Note: the PDK is modified. The flow below ran on IHP SG13G2 with a modified .lib file, in which the cells' delays, pin capacitances and power were randomly rescaled. The results are therefore not those of the original IHP SG13G2. The other PDK files (.lef, .gds, wire RC) are unchanged.

`config.mk`:
```
export PLATFORM = ihp-sg13g2
export DESIGN_NAME = stopwatch_ctrl_flat
export DESIGN_NICKNAME = d
export VERILOG_FILES = /design/src/rtl/stopwatch_if.sv /design/src/rtl/stopwatch_ctrl.sv /design/src/flat_wrapper.sv
export SDC_FILE = /design/constraint.sdc
export NUM_CORES = 1
export LEC_CHECK = 0
export ABC_CLOCK_PERIOD_IN_PS = 1800
export BUFFER_PORTS_ARGS = -buffer_cell sg13g2_buf_2
export CELL_PAD_IN_SITES_DETAIL_PLACEMENT = 1
export CELL_PAD_IN_SITES_GLOBAL_PLACEMENT = 2
export CORE_MARGIN = 17
export CORE_UTILIZATION = 35
export CTS_CLUSTER_DIAMETER = 60
export DETAILED_ROUTE_END_ITERATION = 6
export LIB_FILES = /design/modified/sg13g2_stdcell_typ_1p20V_25C.lib
export PLACE_DENSITY = 0.78
export SYNTH_ARGS = -nofsm -noshare
export SYNTH_HDL_FRONTEND = slang
export SYNTH_SLANG_ARGS = --single-unit
```
`constraint.sdc`:
```
create_clock -name clk -period 1.8 [get_ports clk]
set_clock_uncertainty 0.05 [all_clocks]
set_input_delay 0.09 -clock clk [delete_from_list [all_inputs] [get_ports clk]]
set_output_delay 0.09 -clock clk [all_outputs]
set_load 0.05 [all_outputs]
```
`src/rtl/stopwatch_if.sv`:
```
// Button inputs and control outputs between the stopwatch front-end and its consumers.
interface stopwatch_if;
    logic       btn_start_stop;
    logic       btn_lap_reset;
    logic [2:0] state;
    logic       tick;
    logic       clear;
    logic       freeze;

    modport master (
        output btn_start_stop,
        output btn_lap_reset,
        input  state,
        input  tick,
        input  clear,
        input  freeze
    );

    modport slave (
        input  btn_start_stop,
        input  btn_lap_reset,
        output state,
        output tick,
        output clear,
        output freeze
    );
endinterface

```
`src/rtl/stopwatch_ctrl.sv`:
```
// Stopwatch front-end: button synchronise/debounce, start/stop/lap/clear FSM,
// and the 1 ms count-enable prescaler feeding the BCD counter.
module stopwatch_ctrl #(
    parameter int unsigned TICK_DIV        = 50000,
    parameter int unsigned DEBOUNCE_CYCLES = 1000000
) (
    input logic        clk,
    input logic        rst_n,
    stopwatch_if.slave sw
);
    localparam int unsigned PW = $clog2(TICK_DIV);
    localparam int unsigned DW = $clog2(DEBOUNCE_CYCLES);
    localparam int          NB = 2;

    typedef enum logic [2:0] {
        IDLE  = 3'b000,
        RUN   = 3'b001,
        STOP  = 3'b010,
        LAP   = 3'b011,
        CLEAR = 3'b100
    } state_t;

    logic [NB-1:0] raw;
    logic [NB-1:0] sync1_q;
    logic [NB-1:0] sync2_q;
    logic [NB-1:0] deb_q;
    logic [NB-1:0] deb_d_q;
    logic [NB-1:0] press;
    logic [DW-1:0] cnt_q [NB];

    state_t        state_q;
    state_t        state_d;
    logic [PW-1:0] presc_q;
    logic [PW-1:0] presc_d;
    logic          tick_q;
    logic          tick_d;
    logic          clear_q;
    logic          clear_d;
    logic          freeze_q;
    logic          freeze_d;

    logic ss;
    logic lr;

    // bit 0 = start/stop, bit 1 = lap/reset
    assign raw = {sw.btn_lap_reset, sw.btn_start_stop};

    // Two-flop synchronisers and per-button debounce counters
    always_ff @(posedge clk or negedge rst_n) begin
        if (!rst_n) begin
            sync1_q <= '0;
            sync2_q <= '0;
            deb_q   <= '0;
            deb_d_q <= '0;
            for (int i = 0; i < NB; i++) begin
                cnt_q[i] <= '0;
            end
        end else begin
            sync1_q <= raw;
            sync2_q <= sync1_q;
            deb_d_q <= deb_q;
            for (int i = 0; i < NB; i++) begin
                if (sync2_q[i] == deb_q[i]) begin
                    cnt_q[i] <= '0;
                end else if (cnt_q[i] == DW'(DEBOUNCE_CYCLES - 1)) begin
                    cnt_q[i] <= '0;
                    deb_q[i] <= sync2_q[i];
                end else begin
                    cnt_q[i] <= cnt_q[i] + DW'(1);
                end
            end
        end
    end

    // Press = rising edge of the debounced level; releases are ignored
    assign press = deb_q & ~deb_d_q;
    assign ss    = press[0];
    assign lr    = press[1];

    // State register plus registered outputs
    always_ff @(posedge clk or negedge rst_n) begin
        if (!rst_n) begin
            state_q  <= IDLE;
            presc_q  <= '0;
            tick_q   <= 1'b0;
            clear_q  <= 1'b0;
            freeze_q <= 1'b0;
        end else begin
            state_q  <= state_d;
            presc_q  <= presc_d;
            tick_q   <= tick_d;
            clear_q  <= clear_d;
            freeze_q <= freeze_d;
        end
    end

    // Next-state logic; start/stop has priority over lap/reset
    always_comb begin
        state_d = IDLE;
        case (state_q)
            IDLE:    state_d = ss ? RUN : IDLE;
            RUN:     state_d = ss ? STOP : (lr ? LAP : RUN);
            LAP:     state_d = ss ? STOP : (lr ? RUN : LAP);
            STOP:    state_d = ss ? RUN : (lr ? CLEAR : STOP);
            CLEAR:   state_d = IDLE;
            default: state_d = IDLE;
        endcase
    end

    // Output logic: prescaler keeps counting in LAP and holds its phase in STOP
    always_comb begin
        presc_d  = '0;
        tick_d   = 1'b0;
        clear_d  = 1'b0;
        freeze_d = 1'b0;
        case (state_q)
            RUN, LAP: begin
                if (presc_q == PW'(TICK_DIV - 1)) begin
                    presc_d = '0;
                    tick_d  = 1'b1;
                end else begin
                    presc_d = presc_q + PW'(1);
                end
            end
            STOP:    presc_d = presc_q;
            default: presc_d = '0;
        endcase
        case (state_d)
            CLEAR:   clear_d  = 1'b1;
            LAP:     freeze_d = 1'b1;
            default: ;
        endcase
    end

    assign sw.state  = state_q;
    assign sw.tick   = tick_q;
    assign sw.clear  = clear_q;
    assign sw.freeze = freeze_q;

endmodule

```
`src/flat_wrapper.sv`:
```
// flat-port wrapper written by rule: the top's interface ports become plain ports
module stopwatch_ctrl_flat 
#(
    parameter int unsigned TICK_DIV        = 50000,
    parameter int unsigned DEBOUNCE_CYCLES = 1000000
)
  (clk, rst_n, sw_btn_start_stop, sw_btn_lap_reset, sw_state, sw_tick, sw_clear, sw_freeze);
  stopwatch_if sw_i ();
  input logic clk;
  input logic rst_n;
  input wire logic [$bits(sw_i.btn_start_stop)-1:0] sw_btn_start_stop;
  input wire logic [$bits(sw_i.btn_lap_reset)-1:0] sw_btn_lap_reset;
  output wire logic [$bits(sw_i.state)-1:0] sw_state;
  output wire logic [$bits(sw_i.tick)-1:0] sw_tick;
  output wire logic [$bits(sw_i.clear)-1:0] sw_clear;
  output wire logic [$bits(sw_i.freeze)-1:0] sw_freeze;
  assign sw_i.btn_start_stop = sw_btn_start_stop;
  assign sw_i.btn_lap_reset = sw_btn_lap_reset;
  assign sw_state = sw_i.state;
  assign sw_tick = sw_i.tick;
  assign sw_clear = sw_i.clear;
  assign sw_freeze = sw_i.freeze;
  stopwatch_ctrl #(.TICK_DIV(TICK_DIV), .DEBOUNCE_CYCLES(DEBOUNCE_CYCLES)) u_core (.clk(clk), .rst_n(rst_n), .sw(sw_i));
endmodule
```
`ihp-sg13g2_excerpts/config.mk`:
```
# Excerpt of ihp-sg13g2/config.mk
# The design's config.mk overrides what is set with ?=.
export DONT_USE_CELLS += \
sg13g2_lgcp_1 \
sg13g2_sighold \
sg13g2_slgcp_1 \
sg13g2_dfrbp_2
export IO_PLACER_V ?= Metal2
export IO_PLACER_H ?= Metal3
export MIN_ROUTING_LAYER    ?= Metal2
export MAX_ROUTING_LAYER    ?= Metal5
```
`ihp-sg13g2_excerpts/tech.lef`:
```
# Excerpt of ihp-sg13g2/lef/sg13g2_tech.lef
LAYER Metal2
  TYPE ROUTING ;
  DIRECTION VERTICAL ;
  PITCH 0.48 ;
  WIDTH 0.20 ;
END Metal2
LAYER Metal3
  TYPE ROUTING ;
  DIRECTION HORIZONTAL ;
  PITCH 0.42 ;
  WIDTH 0.20 ;
END Metal3
LAYER Metal4
  TYPE ROUTING ;
  DIRECTION VERTICAL ;
  PITCH 0.48 ;
  WIDTH 0.20 ;
END Metal4
LAYER Metal5
  TYPE ROUTING ;
  DIRECTION HORIZONTAL ;
  PITCH 0.42 ;
  WIDTH 0.20 ;
END Metal5
# Excerpt of ihp-sg13g2/lef/sg13g2_stdcell.lef
SITE CoreSite
  CLASS CORE ;
  SIZE 0.48 BY 3.78 ;
END CoreSite
```
`ihp-sg13g2_excerpts/setRC.tcl`:
```
# Excerpt of ihp-sg13g2/setRC.tcl
# Resistance in kohm and capacitance in pF, per um of wire. Final timing uses extracted values instead.
set_layer_rc -layer Metal2 -resistance 2.53519E-03 -capacitance 1.69121E-04
set_layer_rc -layer Metal3 -resistance 1.54329E-03 -capacitance 1.82832E-04
set_layer_rc -layer Metal4 -resistance 6.31424E-04 -capacitance 1.66454E-04
set_layer_rc -layer Metal5 -resistance 6.84051E-04 -capacitance 8.57431E-05
set_wire_rc -signal -resistance 2.07259E-03 -capacitance 1.73072E-04
set_wire_rc -clock -resistance 2.48603E-03 -capacitance 1.44812E-04
```
`ihp-sg13g2_excerpts/modified/cells.lib`:
```
/* modified .lib (not the original values) */
/* Excerpt of the modified library that the flow read. Cells: for some kinds of gate, the type with
   the most total area after synthesis (run 1). It also covers part of the worst setup path after
   layout (run 1). Some of that path's arcs have their delay table, with only the index points near
   the path's slews and loads. Further tables are examples, with their first few index points only.
   Other cells, attributes and tables are omitted. */
/* /design/modified/sg13g2_stdcell_typ_1p20V_25C.lib (modified) */
library (sg13g2_stdcell_typ_1p20V_25C) {
  delay_model : table_lookup;
  capacitive_load_unit (1,pf);
  leakage_power_unit : "1pW";
  time_unit : "1ns";
  voltage_unit : "1V";
  input_threshold_pct_fall : 50;
  input_threshold_pct_rise : 50;
  nom_voltage : 1.2;
  output_threshold_pct_fall : 50;
  output_threshold_pct_rise : 50;
  slew_lower_threshold_pct_fall : 20;
  slew_lower_threshold_pct_rise : 20;
  slew_upper_threshold_pct_fall : 80;
  slew_upper_threshold_pct_rise : 80;
  power_lut_template (POWER_7x7ds1) {
    variable_1 : input_transition_time;
    variable_2 : total_output_net_capacitance;
  }
  lu_table_template (TIMING_DELAY_7x7ds1) {
    variable_1 : input_net_transition;
    variable_2 : total_output_net_capacitance;
  }
  power_lut_template (passive_POWER_7x1ds1) {
    variable_1 : input_transition_time;
  }
  cell (sg13g2_a21oi_1) {
    area : 9.072;
    cell_leakage_power : 50.3699;
    pin (Y) {
      direction : "output";
      function : "!((A1*A2)+B1)";
      timing () {
        related_pin : "A1";
        timing_sense : negative_unate;
        timing_type : combinational;
        cell_fall (TIMING_DELAY_7x7ds1) {
          index_1 ("0.0966, 0.174, 0.3294");
          index_2 ("0.001, 0.0234");
          values ( \
            "0.0940267, 0.241513", \
            "0.119007, 0.292133", \
            "0.153611, 0.3723" \
          );
        }
      }
    }
    pin (A1) {
      direction : "input";
      capacitance : 0.0029235;
      rise_capacitance : 0.00289634;
      fall_capacitance : 0.00295066;
    }
    pin (A2) {
      direction : "input";
      capacitance : 0.00295801;
      rise_capacitance : 0.00300295;
      fall_capacitance : 0.00291307;
    }
    pin (B1) {
      direction : "input";
      capacitance : 0.00279194;
      rise_capacitance : 0.00286034;
      fall_capacitance : 0.00272356;
    }
  }
  cell (sg13g2_and4_1) {
    area : 14.5152;
    cell_leakage_power : 94.1836;
    pin (X) {
      direction : "output";
      function : "(A*B*C*D)";
      timing () {
        related_pin : "A";
        timing_sense : positive_unate;
        timing_type : combinational;
        cell_rise (TIMING_DELAY_7x7ds1) {
          index_1 ("0.0186, 0.0966");
          index_2 ("0.001, 0.0234, 0.039");
          values ( \
            "0.0978534, 0.169119, 0.208307", \
            "0.12372, 0.195575, 0.234694" \
          );
        }
      }
    }
    pin (A) {
      direction : "input";
      capacitance : 0.0020143;
      rise_capacitance : 0.00200294;
      fall_capacitance : 0.00202567;
    }
    pin (B) {
      direction : "input";
      capacitance : 0.00212142;
      rise_capacitance : 0.00215072;
      fall_capacitance : 0.00209211;
    }
    pin (C) {
      direction : "input";
      capacitance : 0.00211751;
      rise_capacitance : 0.00215472;
      fall_capacitance : 0.0020803;
    }
    pin (D) {
      direction : "input";
      capacitance : 0.00212428;
      rise_capacitance : 0.00216951;
      fall_capacitance : 0.00207903;
    }
  }
  cell (sg13g2_buf_1) {
    area : 7.2576;
    cell_leakage_power : 93.7694;
    pin (X) {
      direction : "output";
      function : "A";
      timing () {
        related_pin : "A";
        timing_sense : positive_unate;
        timing_type : combinational;
        cell_rise (TIMING_DELAY_7x7ds1) {
          index_1 ("0.0186, 0.0966, 0.174");
          index_2 ("0.0234, 0.039");
          values ( \
            "0.122234, 0.168424", \
            "0.158182, 0.204448", \
            "0.181026, 0.227204" \
          );
        }
      }
    }
    pin (A) {
      direction : "input";
      capacitance : 0.00192388;
      rise_capacitance : 0.00194882;
      fall_capacitance : 0.00189894;
    }
  }
  cell (sg13g2_dfrbpq_1) {
    area : 48.9888;
    cell_leakage_power : 393.097;
    pin (Q) {
      direction : "output";
      function : "IQ";
      timing () {
        related_pin : "CLK";
        timing_sense : non_unate;
        timing_type : rising_edge;
        cell_rise (TIMING_DELAY_7x7ds1) {
          index_1 ("0.0186, 0.0966");
          index_2 ("0.001, 0.0234");
          values ( \
            "0.134428, 0.190538", \
            "0.166739, 0.223344" \
          );
        }
      }
    }
    pin (CLK) {
      direction : "input";
      capacitance : 0.00243732;
      rise_capacitance : 0.00261303;
      fall_capacitance : 0.00223232;
      internal_power () {
        rise_power (passive_POWER_7x1ds1) {
          index_1 ("0.0186, 0.0966");
          values ( \
            "0.0121515, 0.0117266" \
          );
        }
      }
    }
    pin (D) {
      direction : "input";
      capacitance : 0.00124927;
      rise_capacitance : 0.00124039;
      fall_capacitance : 0.00125815;
    }
    pin (RESET_B) {
      direction : "input";
      capacitance : 0.00447626;
      rise_capacitance : 0.004485;
      fall_capacitance : 0.00446897;
    }
    ff (IQ,IQN) {
      clear : "RESET_B'";
      clocked_on : "CLK";
      next_state : "D";
    }
  }
  cell (sg13g2_inv_1) {
    area : 5.4432;
    cell_leakage_power : 40.322;
    pin (Y) {
      direction : "output";
      function : "!(A)";
      timing () {
        related_pin : "A";
        timing_sense : negative_unate;
        timing_type : combinational;
        cell_rise (TIMING_DELAY_7x7ds1) {
          index_1 ("0.0186, 0.0966, 0.174");
          index_2 ("0.001, 0.0234");
          values ( \
            "0.0176856, 0.0730113", \
            "0.0342567, 0.109546", \
            "0.042535, 0.138486" \
          );
        }
      }
    }
    pin (A) {
      direction : "input";
      capacitance : 0.00301082;
      rise_capacitance : 0.00306516;
      fall_capacitance : 0.0029565;
    }
  }
  cell (sg13g2_mux2_1) {
    area : 18.144;
    cell_leakage_power : 189.681;
    pin (X) {
      direction : "output";
      function : "(!S*A0)+(S*A1)";
      timing () {
        related_pin : "A0";
        timing_sense : positive_unate;
        timing_type : combinational;
        cell_rise (TIMING_DELAY_7x7ds1) {
          index_1 ("0.0186, 0.0966");
          index_2 ("0.001, 0.0234");
          values ( \
            "0.102647, 0.1944", \
            "0.148788, 0.240974" \
          );
        }
      }
    }
    pin (A0) {
      direction : "input";
      capacitance : 0.00239127;
      rise_capacitance : 0.00242779;
      fall_capacitance : 0.00235475;
    }
    pin (A1) {
      direction : "input";
      capacitance : 0.00248076;
      rise_capacitance : 0.00251713;
      fall_capacitance : 0.0024444;
    }
    pin (S) {
      direction : "input";
      capacitance : 0.00434327;
      rise_capacitance : 0.00438307;
      fall_capacitance : 0.00430347;
    }
  }
  cell (sg13g2_nand2_1) {
    area : 7.2576;
    cell_leakage_power : 41.4353;
    pin (Y) {
      direction : "output";
      function : "!(A*B)";
    }
    pin (A) {
      direction : "input";
      capacitance : 0.00245304;
      rise_capacitance : 0.00248849;
      fall_capacitance : 0.00241759;
    }
    pin (B) {
      direction : "input";
      capacitance : 0.0025314;
      rise_capacitance : 0.00263163;
      fall_capacitance : 0.00243117;
    }
  }
  cell (sg13g2_nand4_1) {
    area : 10.8864;
    pin (Y) {
      direction : "output";
      function : "!(A*B*C*D)";
      timing () {
        related_pin : "C";
        timing_sense : negative_unate;
        timing_type : combinational;
        cell_fall (TIMING_DELAY_7x7ds1) {
          index_1 ("0.0186, 0.0966");
          index_2 ("0.001, 0.0234");
          values ( \
            "0.0760221, 0.246829", \
            "0.100646, 0.275618" \
          );
        }
      }
    }
    pin (A) {
      direction : "input";
      capacitance : 0.00244038;
      rise_capacitance : 0.0024671;
      fall_capacitance : 0.00241364;
    }
    pin (B) {
      direction : "input";
      capacitance : 0.00255879;
      rise_capacitance : 0.00264093;
      fall_capacitance : 0.00247664;
    }
    pin (C) {
      direction : "input";
      capacitance : 0.00257471;
      rise_capacitance : 0.00266766;
      fall_capacitance : 0.00248176;
    }
    pin (D) {
      direction : "input";
      capacitance : 0.00254944;
      rise_capacitance : 0.00265308;
      fall_capacitance : 0.00244581;
    }
  }
  cell (sg13g2_nor2_1) {
    area : 7.2576;
    cell_leakage_power : 42.291;
    pin (Y) {
      direction : "output";
      function : "!(A+B)";
      internal_power () {
        related_pin : "B";
        rise_power (POWER_7x7ds1) {
          index_1 ("0.0186, 0.0966");
          index_2 ("0.001, 0.0234");
          values ( \
            "0.00334937, 0.00397583", \
            "0.00322429, 0.00359603" \
          );
        }
      }
    }
    pin (A) {
      direction : "input";
      capacitance : 0.00243254;
      rise_capacitance : 0.00240974;
      fall_capacitance : 0.00245534;
    }
    pin (B) {
      direction : "input";
      capacitance : 0.00233525;
      rise_capacitance : 0.00239422;
      fall_capacitance : 0.00227627;
    }
  }
  cell (sg13g2_nor4_2) {
    area : 21.7728;
    pin (Y) {
      direction : "output";
      function : "!(A+B+C+D)";
      timing () {
        related_pin : "B";
        timing_sense : negative_unate;
        timing_type : combinational;
        cell_rise (TIMING_DELAY_7x7ds1) {
          index_1 ("0.174, 0.3294, 0.6408");
          index_2 ("0.001, 0.0468, 0.078");
          values ( \
            "0.13049, 0.377645, 0.540686", \
            "0.150511, 0.413078, 0.576997", \
            "0.174668, 0.476121, 0.6472" \
          );
        }
      }
    }
    pin (A) {
      direction : "input";
      capacitance : 0.0046071;
      rise_capacitance : 0.00455388;
      fall_capacitance : 0.00466032;
    }
    pin (B) {
      direction : "input";
      capacitance : 0.00457373;
      rise_capacitance : 0.00455985;
      fall_capacitance : 0.0045876;
    }
    pin (C) {
      direction : "input";
      capacitance : 0.00453765;
      rise_capacitance : 0.00456012;
      fall_capacitance : 0.00451518;
    }
    pin (D) {
      direction : "input";
      capacitance : 0.00442718;
      rise_capacitance : 0.00457494;
      fall_capacitance : 0.00427941;
    }
  }
  cell (sg13g2_o21ai_1) {
    area : 9.072;
    cell_leakage_power : 81.0496;
    pin (Y) {
      direction : "output";
      function : "!((A1+A2)*B1)";
      timing () {
        related_pin : "A2";
        timing_sense : negative_unate;
        timing_type : combinational;
        cell_rise (TIMING_DELAY_7x7ds1) {
          index_1 ("0.0966, 0.174");
          index_2 ("0.001, 0.0234, 0.039");
          values ( \
            "0.130967, 0.375468, 0.535977", \
            "0.161728, 0.427325, 0.588486" \
          );
        }
      }
    }
    pin (A1) {
      direction : "input";
      capacitance : 0.00276467;
      rise_capacitance : 0.00284063;
      fall_capacitance : 0.00268871;
    }
    pin (A2) {
      direction : "input";
      capacitance : 0.00273929;
      rise_capacitance : 0.00289258;
      fall_capacitance : 0.002586;
    }
    pin (B1) {
      direction : "input";
      capacitance : 0.0026319;
      rise_capacitance : 0.00270569;
      fall_capacitance : 0.0025581;
    }
  }
  cell (sg13g2_or2_1) {
    area : 9.072;
    cell_leakage_power : 62.0433;
    pin (X) {
      direction : "output";
      function : "(A+B)";
      timing () {
        related_pin : "A";
        timing_sense : positive_unate;
        timing_type : combinational;
        cell_rise (TIMING_DELAY_7x7ds1) {
          index_1 ("0.0186, 0.0966, 0.174");
          index_2 ("0.001, 0.0234, 0.039");
          values ( \
            "0.079477, 0.172501, 0.233741", \
            "0.131878, 0.225639, 0.286955", \
            "0.165671, 0.260658, 0.321916" \
          );
        }
      }
    }
    pin (A) {
      direction : "input";
      capacitance : 0.00241938;
      rise_capacitance : 0.00241011;
      fall_capacitance : 0.00242863;
    }
    pin (B) {
      direction : "input";
      capacitance : 0.00225118;
      rise_capacitance : 0.00230198;
      fall_capacitance : 0.00220036;
    }
  }
  cell (sg13g2_xor2_1) {
    area : 14.5152;
    cell_leakage_power : 109.042;
    pin (X) {
      direction : "output";
      function : "(A^B)";
      timing () {
        related_pin : "A";
        timing_sense : non_unate;
        timing_type : combinational;
        cell_rise (TIMING_DELAY_7x7ds1) {
          index_1 ("0.0186, 0.0966");
          index_2 ("0.001, 0.0234, 0.039");
          values ( \
            "0.0663606, 0.215454, 0.317567", \
            "0.0986937, 0.252857, 0.355303" \
          );
        }
      }
      internal_power () {
        related_pin : "B";
        rise_power (POWER_7x7ds1) {
          index_1 ("0.0186, 0.0966, 0.174");
          index_2 ("0.001, 0.0234, 0.039");
          values ( \
            "0.0071989, 0.00677472, 0.00655542", \
            "0.00649292, 0.00643668, 0.00629499", \
            "0.00633523, 0.00635669, 0.00625271" \
          );
        }
      }
    }
    pin (A) {
      direction : "input";
      capacitance : 0.00442386;
      rise_capacitance : 0.00447651;
      fall_capacitance : 0.0043712;
    }
    pin (B) {
      direction : "input";
      capacitance : 0.00395442;
      rise_capacitance : 0.00401691;
      fall_capacitance : 0.00389193;
    }
  }
}
```
The following results are with the modified .lib, not the original.
Yosys cells after proc, flatten, opt, wreduce, memory -nomap -nowiden. Cells that the tools add are included.

Flip-flop bits (word level): 70. Input port bits: 4. Word-level logic and storage cells: 51.

Add/subtract/negate cells: 3. Equality and inequality tests: 10. Muxes and demuxes: 18. Bitwise operators: 4. Reduce and logical (&&, ||, !) cells: 4.

Operator list (number): $mux W20 (4); $add A20 B1 Y20 const B (2); $eq A20 B20 Y1 const B (2); $pmux W16 S2 (1); $add A16 B1 Y16 const B (1); $eq A16 B16 Y1 const B (1); $mux W16 (1); $mux W3 (4); $pmux W3 S4 (1); $eq A3 B2 Y1 const B (3); $mux W1 (5); $mux W2 (2); $reduce_and A2 Y1 (2); $eq A3 B1 Y1 const B (1); $eq A3 B3 Y1 const B (1); $logic_not A3 Y1 (1); $and A2 B2 Y2 (1); $eq A1 B1 Y1 (2); $not A1 Y1 (2); $not A2 Y2 (1); $reduce_or A2 Y1 (1).

Depth between registers and ports, before layout. Gate-level depths: netlist (run 1).

Depth in word-level cells: 7. Gate-level depth with buffers: 7. Mapped depth without buffers: 5.

Worst setup path after synthesis (run 1). No wires, ideal clock.

Path type: register -> register. From: register u_core.state_q[0], in the netlist u_core.sw.state[0]. To: register u_core.presc_q[14]. Setup time: 0.102 ns. Arrival time: 1.084 ns. Data required time: 1.648 ns. Path slack: 0.563 ns. Cell stages (with the launch flop): 6. Path buffers: 1. Clock period less this slack: 1.237 ns. Cell sequence: dfrbpq_1 buf_1 nand2_1 a21oi_2 a21o_1 a21o_1.

Longest elaborated chain between the ends: 3.

Ends and longest elaborated chain: from (decl) (RTL line stopwatch_ctrl.sv:31) `state_t state_q;`; from (signal assigned) (RTL line stopwatch_ctrl.sv:89) `state_q <= state_d;`; $eq A3 B1 Y1 or $eq A3 B2 Y1 (tied branches) (RTL line stopwatch_ctrl.sv:116) `case (state_q)`; $reduce_or A2 Y1 (RTL line stopwatch_ctrl.sv:116); $pmux W16 S2 (RTL line stopwatch_ctrl.sv:116); to (signal assigned) (RTL line stopwatch_ctrl.sv:90) `presc_q <= presc_d;`; to (decl) (RTL line stopwatch_ctrl.sv:33) `logic [PW-1:0] presc_q;`.

Several ways; a longest one is shown, not always the timed one. A chain may end at the register's enable or synchronous reset.

Worst setup path in the final report (run 1).
From: register u_core.presc_q[2]. To: register u_core.presc_q[11].

Longest elaborated chain between the ends: 3.

Ends and longest elaborated chain: $add A16 B1 Y16 or $eq A16 B16 Y1 (tied branches) (RTL line stopwatch_ctrl.sv:122, stopwatch_ctrl.sv:118); $mux W16 (*) (RTL line stopwatch_ctrl.sv:118) `if (presc_q == PW'(TICK_DIV - 1)) begin`; $pmux W16 S2 (*) (RTL line stopwatch_ctrl.sv:116).

Every way passes the cells marked *; elsewhere a longest branch is shown, timed or not.

Use of the excerpt's cells after synthesis (run 1).
Cells by type: dfrbpq_1 (number 69, total area 3380.2 sq um); xor2_1 (number 28, total area 406.4 sq um); nor2_1 (number 55, total area 399.2 sq um); nand2_1 (number 27, total area 196.0 sq um); and4_1 (number 9, total area 130.6 sq um); nand4_1 (number 11, total area 119.8 sq um); o21ai_1 (number 10, total area 90.7 sq um); a21oi_1 (number 9, total area 81.6 sq um); buf_1 (number 8, total area 58.1 sq um); mux2_1 (number 3, total area 54.4 sq um); inv_1 (number 9, total area 49.0 sq um); nor4_2 (number 1, total area 21.8 sq um); or2_1 (number 2, total area 18.1 sq um); types not in the excerpt (14) (number 83, total area 925.2 sq um); total (number 324, total area 5931.2 sq um).

Cell delays on the worst setup path of the routed design (run 1). Extracted parasitics: loads include the wires, and delays are computed at the effective capacitance, not at the whole load.

Path type: register -> register. Clock arrival at the launching flip-flop: 0.3255 ns.

Arc by arc: dfrbpq_1 (arc CLK to Q, edge in and out rise to rise, input wire delay 0.0000 ns, input slew 0.0328 ns, load capacitance 0.0187 pF, cell delay 0.1848 ns, output arrival 0.5103 ns); nand4_1 (arc C to Y, edge in and out rise to fall, input wire delay 0.0001 ns, input slew 0.0720 ns, load capacitance 0.0190 pF, cell delay 0.2327 ns, output arrival 0.7430 ns); nor4_2 (arc B to Y, edge in and out fall to rise, input wire delay 0.0002 ns, input slew 0.2266 ns, load capacitance 0.0074 pF, cell delay 0.1727 ns, output arrival 0.9159 ns); buf_1 (arc A to X, edge in and out rise to rise, input wire delay 0.0000 ns, input slew 0.1193 ns, load capacitance 0.0326 pF, cell delay 0.1916 ns, output arrival 1.1076 ns); a21oi_1 (arc A1 to Y, edge in and out rise to fall, input wire delay 0.0006 ns, input slew 0.1469 ns, load capacitance 0.0056 pF, cell delay 0.1437 ns, output arrival 1.2520 ns); o21ai_1 (arc A2 to Y, edge in and out fall to rise, input wire delay 0.0001 ns, input slew 0.0983 ns, load capacitance 0.0056 pF, cell delay 0.1819 ns, output arrival 1.4339 ns); o21ai_1 (arc B1 to Y, edge in and out rise to fall, input wire delay 0.0001 ns, input slew 0.1467 ns, load capacitance 0.0034 pF, cell delay 0.1073 ns, output arrival 1.5412 ns).

Arrival time: 1.5413 ns. Data required time: 1.9634 ns. Path slack: 0.4221 ns.

The following results are with the modified .lib, not the original.
==> flow_summary.json, run 1 <==
{
  "status": "complete, but fails checks",
  "failed_checks": "fanout limit",
  "tightest_slew_ns": 0.335,
  "crit_type": "reg2reg",
  "min_path_cells": 0,
  "max-cap-violations": 0,
  "worstSetupStartpointType": "flip-flop",
  "dp.cells": 345,
  "p_per_area_nw_per_um2": 581,
  "fp.dieW_um": 164,
  "syn2layout_area_growth_pct": 12.0,
  "num_vias": 2285,
  "placed_cell_area_sq_um": 6100,
  "ys_ff_latch": 69,
  "crit_slowest_cell": "nand4_1",
  "clk_pin_slew_worst_paths_ns": 0.03,
  "synth_area_sq_um": 5930,
  "synthCells": 324,
  "rows": 33,
  "n_antenna_cell": 0,
  "yosysWarnings": 1,
  "synth_top_area_frac": 0.570,
  "reg2reg_slack_ns": 0.42,
  "dp.final_hpwl_mm": 6.24,
  "seq_area_frac_synth": 0.570,
  "fin_area_sq_um": 6640,
  "power.leakage_uw": 0.380,
  "min_period_ns": 1.38,
  "ys_types": 27,
  "clk_root_buffer_cell": "buf_4",
  "grt_pass1_vias": 2447,
  "ir_drop_mv": 3.23,
  "die_area_sq_um": 27000,
  "wire_per_inst_um": 23.2,
  "grt_pass1_wl_mm": 14.7,
  "fmax_mhz": 726,
  "cp_cell_sequence": "nand4_1 > nor4_2 > buf_1 > a21oi_1 > o21ai_1 > o21ai_1",
  "ant_nets": 0,
  "setup_viol": 0,
  "reg2reg_from": "u_core.presc_q[2]",
  "holdWs_ns": 0.116,
  "endpoint": "u_core.presc_q[11]",
  "core_sq_um": 16200,
  "slew_headroom": 0.866,
  "rsz0062_at_grt": "no",
  "grt_usage": 0.0470,
  "layout_common_cells": "dfrbpq_1, nor2_1, xor2_1",
  "crit_top_cell": "o21ai_1",
  "gp_congestion": 0.453,
  "insertion_delay_ns": 0.33,
  "ioPinCount": 10,
  "p_total_uw": 3860,
  "port_buffers": 9,
  "cp.required_ns": 1.96,
  "layout_commonest_cell": "dfrbpq_1",
  "wirelength_metal2_mm": 4.90,
  "hold_class": "reg2reg",
  "cpPeakStageDelay_ns": 0.23,
  "drive_above_1_share": 0.109,
  "drcViolationCount": 0,
  "wl_metal3_mm": 3.78,
  "n_tap_cell": 0,
  "start_util": 0.367,
  "drt-total-wl_mm": 8.71,
  "drt_iter0_markers": 74,
  "yosysTopAreaCell": "dfrbpq_1",
  "synthesis.nets": 328,
  "cts_tree": "done",
  "syn-mean-instance-area_sq_um": 18.3,
  "final.period_utilization": 0.765,
  "dieHeight_um": 164,
  "timing_hold_violations_final": 0,
  "fin_setup_tns_ns": 0,
  "avgViaCountPerCell": 6.08,
  "startpoint": "u_core.presc_q[2]",
  "firstDrtPassIters": 4,
  "synth.area.top_cells": "dfrbpq_1, xor2_1, nor2_1",
  "numCtsBuffers": 17,
  "cts.sinks": 69,
  "min-delay-start": "u_core.sync1_q[0]",
  "worstPathMaxFanout": 8,
  "h-tree-depth": 4,
  "reg2reg_depth": 6,
  "r2r_end": "u_core.presc_q[11]",
  "post-cts-setup-buffers": 0,
  "drv_fanout": 1,
  "final_cells": 376,
  "endpoint_kind": "flip-flop",
  "fin_nets": 371,
  "routed-wl-metal4_um": 24,
  "worstPathArrival_ns": 1.54,
  "clockBufferDepth": 2,
  "report.final.slew_viol_count": 0,
  "grt_overflow": 0,
  "grt_max_degree": 17,
  "antenna_found_initial": 0
}
-- registers in the layout (all words and copies together) (netlist names) --
signal	flops
u_core.sync2_q	2
u_core.sync1_q	2
u_core.cnt_q	40
u_core.deb_q	2
u_core.deb_d_q	2
u_core.sw.freeze	1
u_core.sw.clear	1
u_core.sw.state	2
u_core.presc_q	16
u_core.sw.tick	1
-- cell usage after synthesis --
master,count
buf_1,8
or3_1,1
inv_1,9
a21o_1,2
nor2_1,55
and4_1,9
and3_1,6
or4_1,1
a21oi_1,9
and2_1,11
a22oi_1,3
nand2_1,27
nand4_1,11
a21oi_2,1
xor2_1,28
nor4_1,4
xnor2_1,20
mux2_1,3
nor3_1,5
nand3_1,18
nor3_2,1
o21ai_1,10
or2_1,2
nor2b_1,6
nand2b_1,4
nor4_2,1
dfrbpq_1,69
-- power by group --
| group | total (uW) | internal, uW | switching, uW |
|---|---|---|---|
| sequential | 2300 | 2290 | 7.32 |
| combinational | 50.8 | 21.8 | 29.0 |
| clock | 1500 | 1110 | 393 |
| total | 3860 | 3430 | 430 |
-- stage by stage --
stage                     worst slack (ns)   util
after floorplan                      0.563      -
after detailed placement             0.439  0.377
after global placement               0.504  0.377
after CTS                            0.436  0.411
final                                0.422  0.411
after global routing                 0.303  0.411
-- critical path, delay by kind of cell, from the launching register on --
family | cells | cell delay [ns]
DFF | 1 | 0.18
buffers and inverters | 1 | 0.19
AOI/OAI and AO/OA | 3 | 0.43
and+or+nand+nor | 2 | 0.40
-- layout make-up --
| type | instances | area [sq um] |
|---|---|---|
| clock buffers | 28 | 492 |
| repair buffers | 32 | 278 |
| multi-input cells | 238 | 2440 |
| fillers | 1100 | 9520 |
| flip-flops and latches | 69 | 3380 |
| inverters | 9 | 49.0 |
-- how the worst min path moves through the flow --
stage / endpoint / slack, ns
2_1_floorplan: u_core.sync1_q[0] / 0.07
3_3_place_gp: u_core.sync2_q[0] / 0.11
3_5_place_dp: u_core.sync2_q[0] / 0.11
4_1_cts: u_core.sync2_q[0] / 0.12
5_1_grt: u_core.sync2_q[0] / 0.12
6_report: u_core.sync2_q[0] / 0.12
-- repair_timing --
item                      in CTS  in global routing
hold endpoints to repair       6                  0
hold buffers                   3                  0
resized for setup              0                  0
-- kinds of logic after synthesis --
family	Yosys count	share of synthesized area
buffers and inverters	17	0.0180
multiplexers	3	0.00918
flip-flops	69	0.570
AND/OR/NAND/NOR	162	0.244
AO/OA/AOI/OAI	25	0.0413
XOR/XNOR	48	0.117
-- per-layer routing --
metal / part of all wire / track usage / up-vias
Metal3: 0.43 / 0.0743 / 11
Metal5: 0 / 0 / -
Metal2: 0.56 / 0.119 / 1034
Metal4: 0.0028 / 0 / 0
Metal1: - / - / 1240
No activity file was read; power rests on OpenSTA's default activity.
==> run 2: changes to the inputs <==
- ABC_CLOCK_PERIOD_IN_PS: 1800 -> 1300
- clock period: 1.8 -> 1.3 ns (I/O delays scaled with it)
The following results are with the modified .lib, not the original.
==> flow_summary.json, run 2 (synthesis results as in run 1) <==
{
  "cts_tree": "done",
  "worstSetupStartpointType": "flip-flop",
  "syn2layout_area_growth_pct": 13.2,
  "final_util": 0.415,
  "cp.required_ns": 1.47,
  "wire_per_inst_um": 23.8,
  "setup_viol": 0,
  "cpPeakStageDelay_ns": 0.19,
  "fin_nets": 379,
  "avgViaCountPerCell": 6.10,
  "comb_power_share": 0.014,
  "reg.largest.list": "u_core.cnt_q x40, u_core.presc_q x16",
  "n_tap_cell": 0,
  "endpoint_kind": "flip-flop",
  "worstPathArrival_ns": 1.38,
  "drcViolationCount": 0,
  "failed_checks": "fanout limit",
  "port_buffers": 9,
  "power.leakage_uw": 0.379,
  "slew_headroom": 0.906,
  "insertion_delay_ns": 0.34,
  "p_sw_frac": 0.111,
  "status": "complete, but fails checks",
  "grt_pass1_wl_mm": 15.3,
  "clk_root_buffer_cell": "buf_4",
  "crit_type": "reg2reg",
  "hold_class": "reg2reg",
  "ant_nets": 0,
  "p_seq_frac": 0.597,
  "h-tree-depth": 4,
  "dp.cells": 353,
  "clockBufferDepth": 2,
  "gp_congestion": 0.451,
  "die_area_sq_um": 27000,
  "ioPinCount": 10,
  "grt_max_degree": 17,
  "p_per_area_nw_per_um2": 795,
  "internal_power_uw": 4750,
  "cts.sinks": 69,
  "start_util": 0.367,
  "drive_above_1_share": 0.115,
  "grt_pass1_vias": 2513,
  "fill_cells": 1087,
  "max-cap-violations": 0,
  "final_cells": 384,
  "drt_iter0_markers": 124,
  "pwr-share-clk": 0.389,
  "fp.dieW_um": 164,
  "fmax_mhz": 826,
  "dp.final_hpwl_mm": 6.63,
  "core_sq_um": 16200,
  "drt-total-wl_mm": 9.13,
  "crit_top_cell": "o21ai_1",
  "firstDrtPassIters": 4,
  "timing_hold_violations_final": 0,
  "n_antenna_cell": 0,
  "final.period_utilization": 0.931,
  "report.final.slew_viol_count": 0,
  "crit_slowest_cell": "dfrbpq_1",
  "layout_commonest_cell": "dfrbpq_1",
  "ir_drop_mv": 7.84,
  "min_period_ns": 1.21,
  "num_vias": 2342,
  "numCtsBuffers": 17,
  "worst_slack_ns": 0.0898,
  "cp_cell_sequence": "nand4_1 > nor4_2 > buf_4 > a21oi_1 > o21ai_1 > o21ai_1",
  "clk_pin_slew_worst_paths_ns": 0.03,
  "layout_common_cells": "dfrbpq_1, nor2_1, xor2_1",
  "grt_overflow": 0,
  "rows": 33,
  "regMostFlops": "u_core.cnt_q",
  "pre_cts_slack_ns": -0.000451,
  "drv_fanout": 1,
  "p_switching_uw": 590,
  "grt_usage": 0.0505,
  "rsz0062_at_grt": "no",
  "largest_reg_flops": 40,
  "worstPathMaxFanout": 7,
  "dieHeight_um": 164,
  "tightest_slew_ns": 0.235,
  "antenna_found_initial": 0
}
run 2: changes by cell type in the layout (fill, tap and decap cells not counted), sizes merged:
cell,delta
buf,+8
run 2: power groups by stage:
stage	sequential (uW)	combinational (uW)	clock, uW
2_1_floorplan	3220	22.6	0
3_3_place_gp	3220	67.1	0
3_5_place_dp	3220	69.5	0
4_1_cts	3190	77.6	2120
5_1_grt	3180	85.4	2220
6_report	3190	74.4	2080
run 2: area by class of cell:
type | count | area (sq um) | area share
inverters | 9 | 49.0 | 0.00730
flip-flops and latches | 69 | 3380 | 0.504
multi-input cells | 238 | 2440 | 0.364
clock buffers | 28 | 492 | 0.0733
repair buffers | 40 | 347 | 0.0516
run 2: per-layer routing:
| metal | wire [um] | global-route usage |
|---|---|---|
| Metal4 | 71 | 0 |
| Metal2 | 5140 | 0.130 |
| Metal3 | 3920 | 0.0777 |
| Metal5 | 0 | 0 |
run 2: final timing paths:
path,depth (start not counted),endpoint,slack (ns),startpoint
worst min register to register,0,u_core.sync2_q[0],0.12,u_core.sync1_q[0]
worst min-delay path,0,u_core.sync2_q[0],0.12,u_core.sync1_q[0]
worst max register to register,6,u_core.presc_q[12],0.09,u_core.presc_q[0]
min in group asynchronous,2,u_core.cnt_q[11],0.28,rst_n
worst max-delay path,6,u_core.presc_q[12],0.09,u_core.presc_q[0]
max in group asynchronous,4,u_core.sync2_q[0],0.47,rst_n
run 2: worst max-delay path, delay by kind of cell (launching register included):
kind,cells,cell delay (ns)
buffers and inverters,1,0.17
DFF,1,0.19
AOI/OAI and AO/OA,3,0.36
and+or+nand+nor,2,0.33
run 2: timing repair:
item,in CTS,in global routing
pin swaps,0,1
setup buffers,0,0
setup endpoints to repair,1,3
resized for setup,1,1
endpoints found under the hold margin,3,0
hold buffers,3,0
run 2: metrics by stage:
step / TNS [ns] / power (uW) / hold slack, ns / cell area [sq um]
floorplan: 0 / 3240 / 0.0427 / 5930
global placement: 0 / 3290 / 0.105 / 6160
detailed placement: -0.000451 / 3290 / 0.105 / 6160
CTS: 0 / 5380 / 0.119 / 6710
global route: 0 / 5490 / 0.123 / 6710
finish: 0 / 5340 / 0.117 / 6710
==> run 3: changes to the inputs <==
- CORE_ASPECT_RATIO: unset -> 0.7
The following results are with the modified .lib, not the original.
==> flow_summary.json, run 3 (synthesis results as in run 1) <==
{
  "reg2reg_depth": 6,
  "grt_pass1_wl_mm": 15.7,
  "status": "complete, but fails checks",
  "firstDrtPassIters": 4,
  "start_util": 0.361,
  "dp.final_hpwl_mm": 6.60,
  "cts_tree": "done",
  "n_antenna_cell": 0,
  "port_buffers": 9,
  "fill_cells": 1090,
  "cts.sinks": 69,
  "largest_reg_flops": 40,
  "fin_setup_tns_ns": 0,
  "cp_cell_sequence": "nand4_1 > nor4_2 > buf_1 > nand3_1 > a21o_1 > a21o_1",
  "die_area_sq_um": 27100,
  "wire_per_inst_um": 23.6,
  "crit_buf_inv": 1,
  "reg.largest.list": "u_core.cnt_q x40, u_core.presc_q x16",
  "fin_nets": 392,
  "comb_power_share": 0.011,
  "ant_nets": 0,
  "avgViaCountPerCell": 5.98,
  "endpoint_kind": "flip-flop",
  "n_tap_cell": 0,
  "grt_overflow": 0,
  "drcViolationCount": 0,
  "max-cap-violations": 0,
  "cpPeakStageDelay_ns": 0.20,
  "hold_class": "reg2reg",
  "pre_cts_slack_ns": 0.00220,
  "crit_slowest_cell": "nor4_2",
  "clk_root_buffer_cell": "buf_8",
  "numCtsBuffers": 17,
  "drv_fanout": 1,
  "crit_cells": 6,
  "num_vias": 2376,
  "gp_congestion": 0.444,
  "seq_area_sq_um": 3390,
  "fp.dieW_um": 190,
  "syn2layout_area_growth_pct": 21.0,
  "p_seq_frac": 0.471,
  "antenna_found_initial": 0,
  "cp.required_ns": 1.44,
  "p_per_area_nw_per_um2": 945,
  "p_sw_frac": 0.109,
  "multi_input_area_sq_um": 2460,
  "dieHeight_um": 143,
  "worstSetupStartpointType": "flip-flop",
  "slew_headroom": 0.905,
  "min_period_ns": 1.19,
  "clk_pin_slew_worst_paths_ns": 0.03,
  "fmax_mhz": 842,
  "min_path_cells": 0,
  "drive_above_1_share": 0.121,
  "crit_top_cell": "a21o_1",
  "power.leakage_uw": 0.379,
  "report.final.slew_viol_count": 0,
  "setup_viol": 0,
  "layout_common_cells": "dfrbpq_1, nor2_1, buf_1",
  "pwr-share-clk": 0.518,
  "tightest_slew_ns": 0.239,
  "internal_power_uw": 6050,
  "worstPathMaxFanout": 4,
  "cp_top_family": "simple AND/OR/NAND/NOR gates",
  "worstPathArrival_ns": 1.32,
  "p_switching_uw": 736,
  "ioPinCount": 10,
  "crit_type": "reg2reg",
  "drt-total-wl_mm": 9.36,
  "final.period_utilization": 0.914,
  "grt_usage": 0.0512,
  "grt_pass1_vias": 2666,
  "worst_slack_ns": 0.112,
  "drt_iter0_markers": 81,
  "grt_max_degree": 17,
  "insertion_delay_ns": 0.29,
  "rows": 28,
  "timing_hold_violations_final": 0,
  "layout_commonest_cell": "dfrbpq_1",
  "h-tree-depth": 4,
  "clockBufferDepth": 2,
  "ir_drop_mv": 12.6,
  "core_sq_um": 16400,
  "failed_checks": "fanout limit",
  "regMostFlops": "u_core.cnt_q"
}
-- run 3: metal layers --
metal	vias up	part of all wire	global-route usage	wire length, um
Metal5	-	0	0	0
Metal4	0	0.0030	0	28
Metal3	12	0.47	0.0870	4380
Metal2	1072	0.53	0.122	4950
Metal1	1292	-	-	-
-- run 3: cell type report --
type | count | share of cell area
Inverter | 9 | 0.00682
Multi-Input combinational cell | 238 | 0.343
Timing Repair Buffer | 53 | 0.0601
Clock buffer | 28 | 0.118
Sequential cell | 69 | 0.472
-- run 3: worst register-to-register path, delay by kind of cell, from the launching register on --
kind | cells | stage delay, ns
simple gates | 3 | 0.45
flops | 1 | 0.16
buf+inv | 1 | 0.12
compound gates | 2 | 0.32
-- run 3: per-stage QoR --
stage	instances	cell area, sq um	hold WS, ns	total power [uW]	util
after floorplan	324	5930	0.0427	3240	-
after global placement	354	6170	0.105	3280	0.376
after detailed placement	354	6170	0.105	3290	0.376
after CTS	385	7060	0.112	6830	0.430
after global routing	397	7180	0.115	6930	0.438
final	397	7180	0.115	6780	0.438
-- run 3: power groups by stage --
stage | Sequential [uW] | Combinational [uW] | Clock, uW
after global routing | 3190 | 85.5 | 3660
after floorplan | 3220 | 22.6 | 0
after CTS | 3190 | 77.7 | 3560
after detailed placement | 3220 | 69.7 | 0
final | 3190 | 75.2 | 3520
after global placement | 3220 | 66.6 | 0
-- run 3: path summary, 6_finish.rpt --
path,from,to,slack (ns)
min in group asynchronous,rst_n,u_core.cnt_q[22],0.34
worst max-delay path,u_core.presc_q[3],u_core.presc_q[14],0.11
worst min-delay path,u_core.sync1_q[1],u_core.sync2_q[1],0.11
worst max register to register,u_core.presc_q[3],u_core.presc_q[14],0.11
worst min register to register,u_core.sync1_q[1],u_core.sync2_q[1],0.11
max in group asynchronous,rst_n,u_core.cnt_q[23],0.37
-- run 3: timing repair --
item,4_1_cts,5_1_grt
hold buffers,3,0
resized for setup,0,7
endpoints found under the hold margin,3,0
pin swaps,1,8
setup buffers,0,12
setup endpoints to repair,1,11
